<file path="src/rtl/soff_csr_pkg.sv">
// Shared definitions for SOFF sub-block CSR windows.
//   - register offsets inside a sub-block window (in 64-bit register units)
//   - CCI-P MMIO length encodings
//   - rx/tx MMIO structs carried by sub_csr_if
//   - t_csr_rd_req: decoded read request handed to the read response pipeline
package soff_csr_pkg;

    typedef logic [3:0] t_csr_idx;

    localparam t_csr_idx CSR_ID     = 4'd0;
    localparam t_csr_idx CSR_CTRL   = 4'd1;
    localparam t_csr_idx CSR_STATUS = 4'd2;
    localparam t_csr_idx CSR_CYCLE  = 4'd3;
    localparam t_csr_idx CSR_ARG0   = 4'd4;

    localparam logic [1:0] CCIP_LEN_4B  = 2'b00;
    localparam logic [1:0] CCIP_LEN_8B  = 2'b01;
    localparam logic [1:0] CCIP_LEN_64B = 2'b10;

    typedef struct packed {
        logic [15:0] address;   // MMIO dword address
        logic [1:0]  length;
        logic [8:0]  tid;
    } t_csr_rx_hdr;

    typedef struct packed {
        t_csr_rx_hdr hdr;
        logic [63:0] data;
        logic        wrValid;
        logic        rdValid;
    } t_csr_rx;

    typedef struct packed {
        logic [8:0] tid;
    } t_csr_tx_hdr;

    typedef struct packed {
        t_csr_tx_hdr hdr;
        logic [63:0] data;
        logic        mmioRdValid;
    } t_csr_tx;

    typedef struct packed {
        t_csr_idx   idx;
        logic       hi;     // upper dword selected (4B access)
        logic       is32;   // 4B access
        logic [8:0] tid;
    } t_csr_rd_req;

    // Byte lanes touched by a write: all 64 bits for 8B, one dword for 4B.
    function automatic logic [63:0] csr_lane_mask(input logic is32, input logic hi);
        logic [63:0] mask;
        if (!is32) begin
            mask = '1;
        end else if (hi) begin
            mask = {32'hFFFF_FFFF, 32'h0};
        end else begin
            mask = {32'h0, 32'hFFFF_FFFF};
        end
        return mask;
    endfunction

endpackage

</file>
<file path="src/rtl/sub_csr_if.sv">
// MMIO link between the AFU CSR hub and one sub-block.
//   rx : decoded MMIO requests, hub -> sub-block
//   tx : read responses, sub-block -> hub
// Modports:
//   to_afu : sub-block side (rx in, tx out)
//   to_hub : hub side (rx out, tx in)
interface sub_csr_if;
    import soff_csr_pkg::*;

    t_csr_rx rx;
    t_csr_tx tx;

    modport to_afu (input rx, output tx);
    modport to_hub (output rx, input tx);

endinterface

</file>
<file path="src/rtl/soff_csr_rd_pipe.sv">
// Two-stage MMIO read response pipeline.
//   Stage 1 registers the decoded request; stage 2 muxes register data (via rd_idx_o/rd_data_i)
//   and registers the tx response. One response per request, in order, no backpressure.
// Ports:
//   clk, reset   : clock, synchronous active-high reset (drops in-flight reads)
//   req_valid_i  : decoded read request valid this cycle
//   req_i        : decoded read request
//   rd_idx_o     : register index for the external read mux
//   rd_data_i    : 64-bit register value for rd_idx_o
//   tx_o         : registered read response
module soff_csr_rd_pipe
    import soff_csr_pkg::*;
(
    input  logic        clk,
    input  logic        reset,
    input  logic        req_valid_i,
    input  t_csr_rd_req req_i,
    output t_csr_idx    rd_idx_o,
    input  logic [63:0] rd_data_i,
    output t_csr_tx     tx_o
);

    logic        s1_valid_q, s1_valid_d;
    t_csr_rd_req s1_req_q, s1_req_d;
    t_csr_tx     tx_q, tx_d;
    logic [31:0] sel_dword;

    assign rd_idx_o = s1_req_q.idx;
    assign tx_o     = tx_q;

    always_comb begin
        s1_valid_d = req_valid_i;
        s1_req_d   = req_i;

        sel_dword = s1_req_q.hi ? rd_data_i[63:32] : rd_data_i[31:0];

        // Idle cycles drive an all-zero response.
        tx_d = '0;
        if (s1_valid_q) begin
            tx_d.mmioRdValid = 1'b1;
            tx_d.hdr.tid     = s1_req_q.tid;
            tx_d.data        = s1_req_q.is32 ? {sel_dword, sel_dword} : rd_data_i;
        end
    end

    always_ff @(posedge clk) begin
        if (reset) begin
            s1_valid_q <= 1'b0;
            s1_req_q   <= '0;
            tx_q       <= '0;
        end else begin
            s1_valid_q <= s1_valid_d;
            s1_req_q   <= s1_req_d;
            tx_q       <= tx_d;
        end
    end

endmodule

</file>
<file path="src/rtl/soff_sub_csr_regs.sv">
// One SOFF sub-block's 64-bit CSR window on sub_csr_if.
//   offset 0 ID (RO), 1 CTRL (RW, bit0 = self-clearing start), 2 STATUS (W1C, sticky sets),
//   3 CYCLE (free-running, any write clears), 4.. ARGn (RW).
// Ports:
//   clk, reset  : clock, synchronous active-high reset
//   csr         : sub_csr_if.to_afu, rx requests in, tx read responses out
//   status_set  : one-cycle set pulses into STATUS
//   start_o     : one-cycle pulse after a CTRL write with bit0 set
//   ctrl_o      : CTRL register (bit0 always 0)
//   args_o      : argument registers, arg0 in [63:0]
module soff_sub_csr_regs
    import soff_csr_pkg::*;
#(
    parameter logic [15:0] BASE_ADDR = 16'h0040,
    parameter int unsigned NUM_ARGS  = 4,
    parameter logic [63:0] SUB_ID    = 64'h0
) (
    input  logic                   clk,
    input  logic                   reset,
    sub_csr_if.to_afu              csr,
    input  logic [63:0]            status_set,
    output logic                   start_o,
    output logic [63:0]            ctrl_o,
    output logic [NUM_ARGS*64-1:0] args_o
);

    localparam int unsigned NUM_REGS = 4 + NUM_ARGS;
    localparam logic [16:0] WIN_END  = {1'b0, BASE_ADDR} + 17'(2 * NUM_REGS);

    t_csr_rx     rx;
    t_csr_tx     tx;
    logic        hit, is32, hi, size_ok, wr_en, rd_en;
    t_csr_idx    idx;
    logic [63:0] wmask, wdata, w1c;

    logic [63:0] ctrl_q, ctrl_d;
    logic [63:0] status_q, status_d;
    logic [63:0] cycle_q, cycle_d;
    logic        start_q, start_d;
    logic [63:0] args_q [NUM_ARGS];
    logic [63:0] args_d [NUM_ARGS];

    t_csr_rd_req rd_req;
    t_csr_idx    rd_idx;
    logic [63:0] rd_data;

    assign rx    = csr.rx;
    assign csr.tx = tx;

    // Request decode. BASE_ADDR is window-aligned, so address bit0 is the dword select.
    always_comb begin
        hit     = (rx.hdr.address >= BASE_ADDR) && ({1'b0, rx.hdr.address} < WIN_END);
        is32    = (rx.hdr.length == CCIP_LEN_4B);
        size_ok = is32 || (rx.hdr.length == CCIP_LEN_8B);
        hi      = is32 && rx.hdr.address[0];
        idx     = t_csr_idx'((rx.hdr.address - BASE_ADDR) >> 1);
        wr_en   = rx.wrValid && hit && size_ok;
        // A simultaneous write wins; the read is dropped.
        rd_en   = rx.rdValid && !rx.wrValid && hit && size_ok;
        wmask   = csr_lane_mask(is32, hi);
        wdata   = is32 ? {2{rx.data[31:0]}} : rx.data;
    end

    // Register next-state
    always_comb begin
        ctrl_d  = ctrl_q;
        cycle_d = cycle_q + 64'd1;
        start_d = 1'b0;
        w1c     = '0;
        for (int i = 0; i < int'(NUM_ARGS); i++) begin
            args_d[i] = args_q[i];
        end

        if (wr_en) begin
            if (idx == CSR_CTRL) begin
                ctrl_d    = (ctrl_q & ~wmask) | (wdata & wmask);
                start_d   = ctrl_d[0];
                ctrl_d[0] = 1'b0;
            end
            if (idx == CSR_STATUS) begin
                w1c = wdata & wmask;
            end
            if (idx == CSR_CYCLE) begin
                cycle_d = '0;
            end
            for (int i = 0; i < int'(NUM_ARGS); i++) begin
                if (idx == t_csr_idx'(int'(CSR_ARG0) + i)) begin
                    args_d[i] = (args_q[i] & ~wmask) | (wdata & wmask);
                end
            end
        end

        // Set is applied after clear so a coincident set wins.
        status_d = (status_q & ~w1c) | status_set;
    end

    always_ff @(posedge clk) begin
        if (reset) begin
            ctrl_q   <= '0;
            status_q <= '0;
            cycle_q  <= '0;
            start_q  <= 1'b0;
            for (int i = 0; i < int'(NUM_ARGS); i++) begin
                args_q[i] <= '0;
            end
        end else begin
            ctrl_q   <= ctrl_d;
            status_q <= status_d;
            cycle_q  <= cycle_d;
            start_q  <= start_d;
            for (int i = 0; i < int'(NUM_ARGS); i++) begin
                args_q[i] <= args_d[i];
            end
        end
    end

    assign start_o = start_q;
    assign ctrl_o  = ctrl_q;

    always_comb begin
        args_o = '0;
        for (int i = 0; i < int'(NUM_ARGS); i++) begin
            args_o[i*64 +: 64] = args_q[i];
        end
    end

    // Read mux, indexed by the pipeline's stage-1 request
    always_comb begin
        rd_data = '0;
        case (rd_idx)
            CSR_ID:     rd_data = SUB_ID;
            CSR_CTRL:   rd_data = ctrl_q;
            CSR_STATUS: rd_data = status_q;
            CSR_CYCLE:  rd_data = cycle_q;
            default: begin
                for (int i = 0; i < int'(NUM_ARGS); i++) begin
                    if (rd_idx == t_csr_idx'(int'(CSR_ARG0) + i)) begin
                        rd_data = args_q[i];
                    end
                end
            end
        endcase
    end

    assign rd_req = '{idx: idx, hi: hi, is32: is32, tid: rx.hdr.tid};

    soff_csr_rd_pipe u_rd_pipe (
        .clk         (clk),
        .reset       (reset),
        .req_valid_i (rd_en),
        .req_i       (rd_req),
        .rd_idx_o    (rd_idx),
        .rd_data_i   (rd_data),
        .tx_o        (tx)
    );

`ifndef SYNTHESIS
    a_no_rd_wr: assert property (@(posedge clk) disable iff (reset)
        !(rx.rdValid && rx.wrValid))
        else $error("rdValid and wrValid asserted together");

    a_no_64b: assert property (@(posedge clk) disable iff (reset)
        !((rx.rdValid || rx.wrValid) && hit && (rx.hdr.length == CCIP_LEN_64B)))
        else $error("64B access to CSR window");
`endif

endmodule

</file>
<file path="src/flat_wrapper.sv">
// flat-port wrapper written by rule: the top's interface ports become plain ports
module soff_sub_csr_regs_flat import soff_csr_pkg::*;
#(
    parameter logic [15:0] BASE_ADDR = 16'h0040,
    parameter int unsigned NUM_ARGS  = 4,
    parameter logic [63:0] SUB_ID    = 64'h0
)
  (clk, reset, status_set, start_o, ctrl_o, args_o, csr_rx, csr_tx);
  sub_csr_if csr_i ();
  input  logic clk;
  input  logic reset;
  input  logic [63:0] status_set;
  output logic start_o;
  output logic [63:0] ctrl_o;
  output logic [NUM_ARGS*64-1:0] args_o;
  input wire logic [$bits(csr_i.rx)-1:0] csr_rx;
  output wire logic [$bits(csr_i.tx)-1:0] csr_tx;
  assign csr_i.rx = csr_rx;
  assign csr_tx = csr_i.tx;
  soff_sub_csr_regs #(.BASE_ADDR(BASE_ADDR), .NUM_ARGS(NUM_ARGS), .SUB_ID(SUB_ID)) u_core (.clk(clk), .reset(reset), .csr(csr_i), .status_set(status_set), .start_o(start_o), .ctrl_o(ctrl_o), .args_o(args_o));
endmodule
</file>
<file path="config.mk">
export PLATFORM = ihp-sg13g2
export DESIGN_NAME = soff_sub_csr_regs_flat
export DESIGN_NICKNAME = d
export VERILOG_FILES = /design/src/rtl/soff_csr_pkg.sv /design/src/rtl/sub_csr_if.sv /design/src/rtl/soff_csr_rd_pipe.sv /design/src/rtl/soff_sub_csr_regs.sv /design/src/flat_wrapper.sv
export SDC_FILE = /design/constraint.sdc
export NUM_CORES = 1
export LEC_CHECK = 0
export ABC_AREA = 0
export BUFFER_PORTS_ARGS = -buffer_cell sg13g2_buf_2
export CAP_MARGIN = 10
export CORE_AREA = 18 18 325 328
export DETAILED_ROUTE_END_ITERATION = 16
export DIE_AREA = 0 0 343 346
export PLACE_DENSITY_LB_ADDON = 0.15
export SYNTH_ARGS = -nofsm -noshare
export SYNTH_HDL_FRONTEND = slang
export SYNTH_SLANG_ARGS = --single-unit
</file>
<file path="constraint.sdc">
create_clock -name clk -period 1.91 [get_ports clk]
set_clock_uncertainty 0.15 [all_clocks]
set_input_delay 0.382 -clock clk [delete_from_list [all_inputs] [get_ports clk]]
set_output_delay 0.382 -clock clk [all_outputs]
set_load 0.02 [all_outputs]
</file>
### Word-level counts from Yosys, hierarchy flattened

Memories as Yosys holds them, arrays and structs flattened.
Index checks and enable logic that the tools add are counted.

* flip-flop bits (word level): 282
* RAM bits: 256
* input bits: 159
* output and inout port bits: 395
* word-level logic and storage cells: 95
* memories kept: 1

* add/subtract/negate cells: 2
* order comparisons: 2
* equality and inequality tests: 15
* mux-type cells: 27
* bitwise logic cells: 22
* reductions and logical operators: 14

Memories
* u_core.args_q: depth 4, width 64, rd ports 4, clocked after memory_dff 0, wr ports 4, line soff_sub_csr_regs.sv:40 `logic [63:0] args_q [NUM_ARGS];`

Operators by type and width (number)
* 64-bit two-way mux: 20
* 64-bit AND: 7
* 64-bit OR: 6
* 256-bit two-way mux: 1
* 64-bit one-hot mux with 4 select lines: 1
* 64-bit NOT: 2
* 64-bit by 1-bit adder with 64-bit output, second input constant: 1
* 4-bit by 3-bit equality test with 1-bit output, second input constant: 8
* 32-bit two-way mux: 1
* 4-bit by 2-bit equality test with 1-bit output, second input constant: 4
* 16-bit by 7-bit greater-or-equal comparator with 1-bit output, second input constant: 1
* 16-bit by 7-bit less-than comparator with 1-bit output, second input constant: 1
* 4-bit by 1-bit equality test with 1-bit output, second input constant: 2
* 1-bit logical AND: 7
* 5-bit by 1-bit subtractor with 5-bit output, second input constant: 1
* 4-bit zero test: 1
* 1-bit two-way mux: 4
* 1-bit OR: 4
* 1-bit NOT: 3
* 3-bit OR reduction: 1
* 2-bit by 1-bit equality test with 1-bit output, second input constant: 1
* 2-bit zero test: 1
* 2-bit AND reduction: 1
* 2-bit OR reduction: 1
* other kinds (2): 2

### Longest topological paths before layout

Gate-level depths: netlist of the first run.

* depth in word-level cells: 10
* gate-level depth with buffers: 10
* mapped depth without buffers: 5

### Modules after synthesis

Synthesis of the first run repeated with hierarchy kept, for this count alone.

* cell total of the unflattened synthesis: 2859
* area, all modules: 49259.1 um^2

By module, submodules not included
* soff_sub_csr_regs: times used 1, cells an instance 2518, area each 42192.1 um^2, seq. area each 21947.0 um^2
* soff_csr_rd_pipe: times used 1, cells an instance 341, area each 7067.1 um^2, seq. area each 4409.0 um^2

### Worst setup path before layout of the first run

Ideal clock, no wire load.

* path kind: input port to flip-flop
* start point: input csr_rx[90]
* end point: memory u_core.args_q[1][33]
* setup time: 0.119 ns
* arrival: 1.369 ns
* required time: 1.641 ns
* slack: 0.272 ns
* stages on the path: 8
* path buffers: 3
* cell sequence: or4_1 buf_4 nor4_2 nand3_1 and2_1 buf_4 buf_8 a21o_1

RTL lines
* start, declared: line flat_wrapper.sv:16 `input wire logic [$bits(csr_i.rx)-1:0] csr_rx;`
* end, declared: line soff_sub_csr_regs.sv:40

### Worst setup path after layout of the first run

* start point: register u_core.u_rd_pipe.s1_req_q, in the netlist u_core.u_rd_pipe.rd_idx_o[1]
* end point: register u_core.u_rd_pipe.tx_q, in the netlist u_core.u_rd_pipe.tx_o[43]

* word-level cells in the longest chain between the ends: 8
* elaborated cells between the ends (all ways): 15
* classes of those cells: eq/ne (7); mux (7); reduce/logical (1)

RTL lines
* start, declared: line soff_csr_rd_pipe.sv:24 `t_csr_rd_req s1_req_q, s1_req_d;`
* start signal, assigned: line soff_csr_rd_pipe.sv:53 `s1_req_q <= s1_req_d;`
* 4-bit by 3-bit equality test with 1-bit output: line soff_sub_csr_regs.sv:137 `if (rd_idx == t_csr_idx'(int'(CSR_ARG0) + i)) begin`
* 64-bit two-way mux (4 in series): line soff_sub_csr_regs.sv:137
* 64-bit one-hot mux with 4 select lines *: line soff_sub_csr_regs.sv:130 `case (rd_idx)`
* 32-bit two-way mux: line soff_csr_rd_pipe.sv:35 `sel_dword = s1_req_q.hi ? rd_data_i[63:32] : rd_data_i[31:0];`
* 64-bit two-way mux *: line soff_csr_rd_pipe.sv:42 `tx_d.data = s1_req_q.is32 ? {sel_dword, sel_dword} : rd_data_i;`
* end signal, assigned: line soff_csr_rd_pipe.sv:54 `tx_q <= tx_d;`
* end, declared: line soff_csr_rd_pipe.sv:25 `t_csr_tx tx_q, tx_d;`

Mark *: on every way between the ends. The rest lies on a longest branch, timed or not.
A chain may end at the register's enable or synchronous reset.

==> results of run 1 <==
-- report_power, final --
group	switching, mW	internal (mW)	total, mW
Combinational	0.833	0.378	1.21
Sequential	0.0435	15.4	15.4
Clock	3.63	7.44	11.1
Total	4.51	23.2	27.7
-- per-layer routing --
layer / vias up / global-route usage / part of all wire / wire length (um)
Metal1: 13570 / - / - / -
Metal2: 13380 / 0.426 / 0.52 / 79900
Metal3: 1456 / 0.239 / 0.40 / 62700
Metal4: 26 / 0.0129 / 0.080 / 12400
Metal5: - / 0 / 0.00085 / 132
-- worst max-delay path by stage --
stage / endpoint / slack [ns] / from
after global routing: u_core.u_rd_pipe.tx_o[6] / 0.005 / u_core.u_rd_pipe.rd_idx_o[1]
after floorplan: u_core.args_q[1][33] / 0.27 / csr_rx[90]
after detailed placement: u_core.ctrl_o[8] / -0.05 / csr_rx[87]
after global placement: u_core.status_q[8] / -0.01 / csr_rx[87]
final: u_core.u_rd_pipe.tx_o[43] / 0.12 / u_core.u_rd_pipe.rd_idx_o[1]
after CTS: u_core.u_rd_pipe.tx_o[50] / 0.06 / u_core.u_rd_pipe.rd_idx_o[2]
-- placed cells by master, fill, tap and decap left out, drive strengths merged, types with 11 or more instances in the layout --
cell type,Yosys,final
mux2,16,16
tiehi,1,538
a21o,93,93
nand3,602,602
nor3,202,202
nor2,158,158
and4,13,13
dlygate4sd3,0,12
buf,411,1171
xnor2,22,22
a21oi,256,256
xor2,11,11
and3,19,19
o21ai,177,177
nor4,16,16
or2,21,21
or3,23,23
and2,35,35
dfrbpq,538,538
inv,133,133
nor2b,16,16
nand2,361,361
nand4,98,98
-- state kept, by name, indices dropped and copies added (netlist names) --
register,count
u_core.args_q,256
u_core.u_rd_pipe.tx_o,74
u_core.cycle_q,64
u_core.status_q,64
u_core.ctrl_o,63
u_core.u_rd_pipe.s1_req_q,11
u_core.u_rd_pipe.rd_idx_o,4
u_core.start_o,1
u_core.u_rd_pipe.s1_valid_q,1
-- final cells by class --
class / count / area (um^2)
clock buffer: 98 / 4450
timing repair buffer: 1085 / 10600
sequential: 538 / 26400
inverter: 133 / 724
fill: 4493 / 27900
multi-input combinational: 2155 / 19900
tie: 539 / 3910
-- logic make-up after synthesis --
| family | share of synthesized area |
|---|---|
| AO/OA/AOI/OAI | 0.100 |
| buffers and inverters | 0.0989 |
| other | 0.000283 |
| multiplexers | 0.00565 |
| XOR/XNOR | 0.00933 |
| AND/OR/NAND/NOR | 0.272 |
| flip-flops | 0.513 |
-- through the flow --
stage	area (um^2)	instances	TNS (ns)	worst slack, ns	power (mW)
floorplan	55200	3776	0	0.272	16.2
global placement	61300	4434	-0.0417	-0.0119	16.7
detailed placement	61300	4434	-0.564	-0.0462	16.7
CTS	65900	4541	0	0.0606	27.6
global route	66000	4548	0	0.00478	28.2
finish	66000	4548	0	0.118	27.7
-- repair_timing --
item,4_1_cts,5_1_grt
hold buffers,9,3
pin swaps,0,1
endpoints found under the hold margin,9,3
setup buffers,0,4
endpoints found under the setup margin,1,21
resized for setup,1,2
-- worst register-to-register path, stage by stage (launching register included) --
cell      delay (ns)
dfrbpq_1        0.20
nor2b_1         0.24
buf_2           0.23
buf_2           0.17
buf_2           0.14
buf_2           0.13
nand3_1         0.11
nand4_1         0.10
nor3_1          0.07
nor3_1          0.10
==> metrics, run 1 <==
status finished, violations left; failing checks max-fanout violations; core box area 0.0939 mm^2; vias in the first global route 27032; DR vias 28432; global route overflow 0; reg2reg end u_core.u_rd_pipe.tx_o[43]; area delta synth->final 28.5%; Hold Crit Endpoint u_core.status_q[33]; CP Cell Sequence nor2b_1, buf_2, buf_2, buf_2, buf_2, nand3_1, nand4_1, nor3_1, nor3_1; Yosys top cell by area dfrbpq_1; Die Outline Area 0.119 mm^2; # DRC 0; Clock Root Buffer buf_16; Final Max Slew Viols 0; die span in x 343 um; deepest clock path buffer count 3; worst-skew pair later-pin latency around 0.35 ns; Worst path max stage delay 0.24 ns; H-tree depth 4; initial antenna violation count 0; 1st-pass router iterations 5; final worst-path cycle share 0.938; Post-Syn Area 0.0513 mm^2; Crit Path Category reg -> reg; CTS tree done; Final #Nets 4696; Setup Viol. Count Final 0; Antenna Nets Post-Route 0; ant diodes 0; top cell type's share of synthesized area 0.513; I/O pin cnt 554; Std-Cell Rows 81; FF-to-FF Start u_core.u_rd_pipe.rd_idx_o[1]; Critical Path RT 1.96 ns; R2R cell count 9; worst-margin pin slew 0.347 ns; DR vias/cell around 6.3; Initial Util 0.547; Critical Path Most Common Cell buf_2; mean area per synthesized cell 15.9 um^2; P per Cell Area 420 mW/mm^2; top_reg_cell synth dfrbpq_1; final core utilization 0.703; largest net degree at the start of global routing 17; clk slew on worst S/H paths 0.03 ns; CP Capture Type flip-flop; worst hold slack 0.0586 ns; Yosys cell types 32; flops & latches, synth roughly 540; Tapcell Cnt 0; Rel. slew slack 0.862; crit-path max FO 8; critical path depth 9; crit path max-delay cell type nor2b_1; clock period minus worst slack 1.79 ns; Post-Syn Instances 3239; hold depth 3; first-pass GRT wire length 220000 um; FF-to-FF setup slack 0.12 ns; Hold Path Origin status_set[33]; count leader, synth nand3_1; cell family with most CP delay buffers and inverters; Max Cap Viol 0; maximum VDD drop 0.00954 V; worst min-delay path class in -> reg; crit path DAT approximately 1.8 ns; fraction of layout cells with a size suffix above 1 0.190; crit start category flip-flop; worst path bufs/invs 4; post-synthesis sequential area ratio 0.513; Die H 346 um; Detailed Place HPWL 127000 um; RSZ-0062 raised after global routing no; list of most frequent post-synthesis cells nand3_1, dfrbpq_1, nand2_1; Leakage 2170 nW; Yosys warnings 1; largest cells by area after synthesis dfrbpq_1, nand3_1, nand2_1; Sink Count roughly 540; max-fanout violation count 1; DR iter-0 viols 2573; final wirelength 155000 um; IO buf count between 500 and 600; RD Place Congestion about 0.6; CTS buffer count 85; wire length per cell 34.1 um; highest clock rate 558 MHz; Global Route Usage Sum 0.165; Hold Violations, Final 0
Power figures use the tool's default switching activity.
==> inputs of run 2 (changes only) <==
Settings changed: ABC_AREA 0 to 1, CORE_AREA 18 18 325 328 to 18 18 309 312, DIE_AREA 0 0 343 346 to 0 0 327 330.
==> run 2 against run 1 <==
The flow finishes with violations (max-fanout violations, negative setup slack); critical path type unchanged; first-iteration DRC count increased by 4.1%; maximum frequency is 12% lower; synthesized area fell by 10%; sequential power is essentially flat; global-route usage rose by 1.5 points.
==> metrics, run 2 <==
status finished, violations left; failing checks max-fanout violations, negative setup slack; clock period minus worst slack 2.03 ns; Critical Path RT a little under 2 ns; Rel. slew slack 0.859; Hold Path Origin csr_rx[70]; top_reg_cell synth dfrbpq_1; crit-path max FO 3; Post-Syn Instances between 2000 and 3000; Die H between 300 and 400 um; switching power between 4 and 5 mW; final setup TNS -0.776 ns; Sink Count 538; Final Cell Area 0.0635 mm^2; RD Place Congestion between 0.6 and 0.7; Yosys cell types 32; H-tree depth 4; Setup Viol. Count Final 15; Leakage 1770 nW; Post-Syn Area around 0.046 mm^2; clk slew on worst S/H paths 0.03 ns; worst min-delay path class in -> reg; global route overflow 0; post-synthesis sequential area ratio 0.571; die span in x between 300 and 400 um; I/O pin cnt 554; Detailed Place HPWL roughly 120000 um; ant diodes 0; IO buf count 552; sw frac 0.159; list of most frequent post-synthesis cells dfrbpq_1, inv_1, a21oi_1; DP Area 0.0583 mm^2; first-pass GRT wire length 216000 um; Clock power frac 0.402; Global Route Usage Sum 0.179; layout filler cell count between 3000 and 4000; Clock Root Buffer buf_16; Antenna Nets Post-Route 0; Final #Nets around 4500; Tapcell Cnt 0; Std-Cell Rows 77; CP Capture Type flip-flop; Yosys top cell by area dfrbpq_1; reg2reg end u_core.cycle_q[53]; Initial Util 0.546; Crit Path Category reg -> reg; CTS tree done; hold depth 2; DR vias/cell approximately 6.3; final worst-path cycle share 1.06; crit path max-delay cell type nand4_1; Max Cap Viol 0; wire length per cell 35.5 um; core box area 0.0845 mm^2; 1st-pass router iterations 5; P per Cell Area 434 mW/mm^2; Worst path max stage delay about 0.24 ns; Yosys warnings 1; initial antenna violation count 0; largest net degree at the start of global routing 17; RSZ-0062 raised after global routing yes; final wirelength 154000 um; max FFs per register 256; count leader, synth dfrbpq_1; maximum VDD drop 0.00872 V; Most flops, register u_core.args_q; largest cells by area after synthesis dfrbpq_1, a22oi_1, a21oi_1; top cell type's share of synthesized area 0.571; Hold Crit Endpoint u_core.u_rd_pipe.s1_req_q[4]; crit start category flip-flop; vias in the first global route 25914; Final Max Slew Viols 0; worst-margin pin slew 0.353 ns; mean area per synthesized cell 16.0 um^2; Hold Violations, Final 0; # DRC 0; R2R cell count 13; flops & latches, synth 538; commonest cells after routing, fill and taps aside buf_2, tiehi, dfrbpq_1; worst setup margin -0.122 ns; fraction of layout cells with a size suffix above 1 0.217; deepest clock path buffer count 3; CP Cell Sequence nand3_1, buf_1, nor2_1, nand2_1, nor2_2, nand2b_2, nor3_2, nand4_1, nor3_2, nand3_1, nor2b_1, nand2_2, a21oi_2; DR vias roughly 27000; area delta synth->final 37.4%; CTS buffer count 85; Die Outline Area 0.108 mm^2; sequential power share 0.560; worst-skew pair later-pin latency 0.33 ns; FF-to-FF setup slack -0.12 ns; crit path DAT 2.08 ns; commonest non-fill, non-tap cell in the layout buf_2; highest clock rate a little under 500 MHz; Internal Power 23.1 mW; max-fanout violation count 1; FF-to-FF Start u_core.cycle_q[10]; Logic pwr share 0.038; DR iter-0 viols 2678
-- run 2: layer usage --
layer | track usage | up-vias | wire, um
Metal1 | - | 12647 | -
Metal2 | 0.430 | 12695 | 70700
Metal3 | 0.280 | 1895 | 67200
Metal4 | 0.0247 | 56 | 15700
Metal5 | 0.000790 | - | 677
-- run 2: area by class of cell --
| cell class | count | area (um^2) | area share |
|---|---|---|---|
| timing repair buffer | 1091 | 10800 | 0.171 |
| clock buffer | 98 | 4450 | 0.0701 |
| tie | 539 | 3910 | 0.0617 |
| sequential | 538 | 26400 | 0.415 |
| inverter | 346 | 1900 | 0.0300 |
| multi-input combinational | 1726 | 16000 | 0.252 |
-- run 2: kinds of logic after synthesis --
| family | count (synthesis) | synth area share |
|---|---|---|
| other cells | 2 | 0.000314 |
| buf+inv | 623 | 0.0861 |
| xor+xnor | 9 | 0.00283 |
| flops | 538 | 0.571 |
| compound gates | 937 | 0.199 |
| simple gates | 780 | 0.141 |
-- run 2: power by group through the flow --
stage,sequential (mW),combinational (mW),clock (mW)
floorplan,15.5,0.515,0
global placement,15.5,0.952,0
detailed placement,15.5,0.978,0
CTS,15.4,0.990,11.0
global route,15.4,1.14,11.4
finish,15.4,1.05,11.0
-- run 2: worst max path at each step --
stage                       start                    to  slack, ns  depth (start not counted)
6_report       u_core.cycle_q[10]    u_core.cycle_q[53]      -0.12                         13
5_1_grt         u_core.cycle_q[8]    u_core.cycle_q[53]      -0.23                         13
4_1_cts         u_core.cycle_q[0]    u_core.cycle_q[58]      -0.01                         15
3_5_place_dp           csr_rx[87]   u_core.args_q[0][6]      -0.72                         17
3_3_place_gp           csr_rx[87]  u_core.args_q[2][53]      -0.31                         15
2_1_floorplan          csr_rx[87]  u_core.args_q[0][24]       0.03                         13
-- run 2: worst max-delay path, delay by kind of cell, from the launching register on --
family	cells	cell delay [ns]
flip-flops	1	0.19
AO/OA/AOI/OAI	1	0.07
buffers and inverters	1	0.11
AND/OR/NAND/NOR	11	1.40
-- run 2: metrics by stage --
| step | total power [mW] | std cells | hold slack, ns | setup WS [ns] | util |
|---|---|---|---|---|---|
| 2_1_floorplan | 16.0 | 3426 | 0.0964 | 0.0294 | - |
| 3_3_place_gp | 16.5 | 4191 | 0.0979 | -0.309 | 0.690 |
| 3_5_place_dp | 16.5 | 4195 | 0.0978 | -0.715 | 0.690 |
| 4_1_cts | 27.4 | 4311 | 0.000318 | -0.0145 | 0.744 |
| 5_1_grt | 27.9 | 4338 | 0.00264 | -0.229 | 0.751 |
| 6_report | 27.5 | 4338 | 0.0540 | -0.122 | 0.751 |
-- run 2: repair_timing --
item	in CTS	in global routing
hold buffers	0	1
endpoints found under the setup margin	18	198
setup buffers	19	31
resized for setup	8	75
pin swaps	13	34
hold endpoints to repair	0	1
==> inputs of run 3 (changes only) <==
--- a/config.mk
+++ b/config.mk
@@ -14,2 +14,3 @@
 export PLACE_DENSITY_LB_ADDON = 0.15
+export SKIP_LAST_GASP = 1
 export SYNTH_ARGS = -nofsm -noshare
--- a/constraint.sdc
+++ b/constraint.sdc
@@ -4,2 +4,2 @@
 set_output_delay 0.382 -clock clk [all_outputs]
-set_load 0.02 [all_outputs]
+set_load 0.1 [all_outputs]
==> run 3 against run 2 <==
The flow still finishes with violations (max-fanout violations, negative setup slack); worst hold slack worse by 0.00054 ns; power is essentially flat; register-to-register slack gained 0.02 ns; wire length barely moved; largest cell class unchanged; highest routed layer unchanged.
==> metrics, run 3 (synthesized netlist as in run 2, its figures left out) <==
crit path DAT between 2 and 2.5 ns; worst-margin pin slew about 0.36 ns; Std-Cell Rows 77; Hold Path Origin csr_rx[70]; largest net degree at the start of global routing 17; Initial Util 0.546; clock period minus worst slack 2.01 ns; die span in x 327 um; Sink Count 538; vias in the first global route between 20000 and 30000; first-pass GRT wire length between 200000 and 250000 um; Leakage approximately 1800 nW; crit-path max FO 3; switching power approximately 4.4 mW; worst setup margin -0.103 ns; CTS tree done; Detailed Place HPWL around 120000 um; final setup TNS -0.725 ns; Hold Crit Endpoint u_core.u_rd_pipe.s1_req_q[4]; I/O pin cnt ~550; max FFs per register 256; hold depth 2; ant diodes 0; Max Cap Viol 0; crit start category flip-flop; DR iter-0 viols 2561; Antenna Nets Post-Route 0; commonest cells after routing, fill and taps aside buf_2, tiehi, dfrbpq_1; sw frac 0.160; status finished, violations left; maximum VDD drop approximately 0.0087 V; FF-to-FF setup slack -0.10 ns; FF-to-FF Start u_core.cycle_q[10]; Die H 330 um; Global Route Usage Sum 0.179; Most flops, register u_core.args_q; Final #Nets 4486; IO buf count roughly 550; DR vias/cell 6.33; sequential power share 0.560; Internal Power ~23 mW; CP Capture Type flip-flop; 1st-pass router iterations 5; fraction of layout cells with a size suffix above 1 0.217; clk slew on worst S/H paths 0.03 ns; reg2reg end u_core.cycle_q[53]; Final Max Slew Viols 0; deepest clock path buffer count 3; RD Place Congestion 0.633; commonest non-fill, non-tap cell in the layout buf_2; highest clock rate 497 MHz; Crit Path Category reg -> reg; Clock Root Buffer buf_16; global route overflow 0; Logic pwr share 0.038; # DRC 0; R2R cell count 13; core box area 0.0845 mm^2; worst min-delay path class in -> reg; total power roughly 28 mW; Tapcell Cnt 0; Hold Violations, Final 0; final wirelength 154000 um; max-fanout violation count 1; Clock power frac 0.402; CTS buffer count between 80 and 90; P per Cell Area approximately 430 mW/mm^2; Rel. slew slack 0.857; RSZ-0062 raised after global routing yes; initial antenna violation count 0; Critical Path RT between 1.5 and 2 ns; H-tree depth 4; Die Outline Area between 0.1 and 0.15 mm^2; failing checks max-fanout violations, negative setup slack; final core utilization 0.751; Setup Viol. Count Final 18; area delta synth->final 37.4%; worst-skew pair later-pin latency around 0.33 ns; wire length per cell between 30 and 40 um; final worst-path cycle share 1.05; DR vias 27459
## run 3: cell types whose count changed in the layout (fill, tap and decap cells not counted)
cell	previous run	this run
buf_2	631	633
buf_4	70	68
## run 3: timing repair
item,4_1_cts,5_1_grt
setup buffers,19,31
hold endpoints to repair,0,1
setup endpoints to repair,18,198
hold buffers,0,1
pin swaps,13,34
resized for setup,8,73
## run 3: power by group through the flow
stage / Clock, mW / Sequential, mW / Combinational, mW
3_3_place_gp: 0 / 15.5 / 0.956
5_1_grt: 11.4 / 15.4 / 1.14
4_1_cts: 11.0 / 15.4 / 0.993
6_report: 11.1 / 15.4 / 1.06
2_1_floorplan: 0 / 15.5 / 0.518
3_5_place_dp: 0 / 15.5 / 0.981
## run 3: final cells by class
class,count,area (um^2)
sequential,538,26400
timing repair buffer,1091,10800
clock buffer,98,4450
fill,3671,21100
multi-input combinational,1726,16000
tie,539,3910
inverter,346,1900
## run 3: how the worst max path moves through the flow
stage	from	endpoint	slack [ns]
5_1_grt	u_core.cycle_q[8]	u_core.cycle_q[53]	-0.23
3_5_place_dp	csr_rx[87]	u_core.args_q[0][6]	-0.72
3_3_place_gp	csr_rx[87]	u_core.args_q[2][53]	-0.31
2_1_floorplan	csr_rx[87]	u_core.args_q[0][24]	0.03
4_1_cts	u_core.cycle_q[0]	u_core.cycle_q[58]	-0.01
6_report	u_core.cycle_q[10]	u_core.cycle_q[53]	-0.10
## run 3: per-layer routing
layer   GRT usage  routed length, um  vias up
Metal4     0.0247              15500       65
Metal3      0.280              67200     1939
Metal1          -                  -    12658
Metal5   0.000790                700        -
Metal2      0.430              70800    12797
## run 3: critical path, cell delays in order (launching register included)
cell	delay (ns)
dfrbpq_2	0.19
nand3_1	0.14
buf_1	0.10
nor2_1	0.09
nand2_1	0.09
nor2_2	0.09
nand2b_2	0.07
nor3_2	0.18
nand4_1	0.23
nor3_2	0.14
nand3_1	0.14
nor2b_1	0.13
nand2_2	0.08
a21oi_2	0.07
## run 3: stage by stage
step                      cells  setup WS, ns  cell area, um^2  hold WS, ns
after global placement     4191        -0.309            58300       0.0979
after global routing       4338        -0.229            63400      0.00264
final                      4338        -0.103            63400       0.0534
after floorplan            3426        0.0294            50100       0.0964
after CTS                  4311       -0.0145            62900     0.000318
after detailed placement   4195        -0.715            58300       0.0978
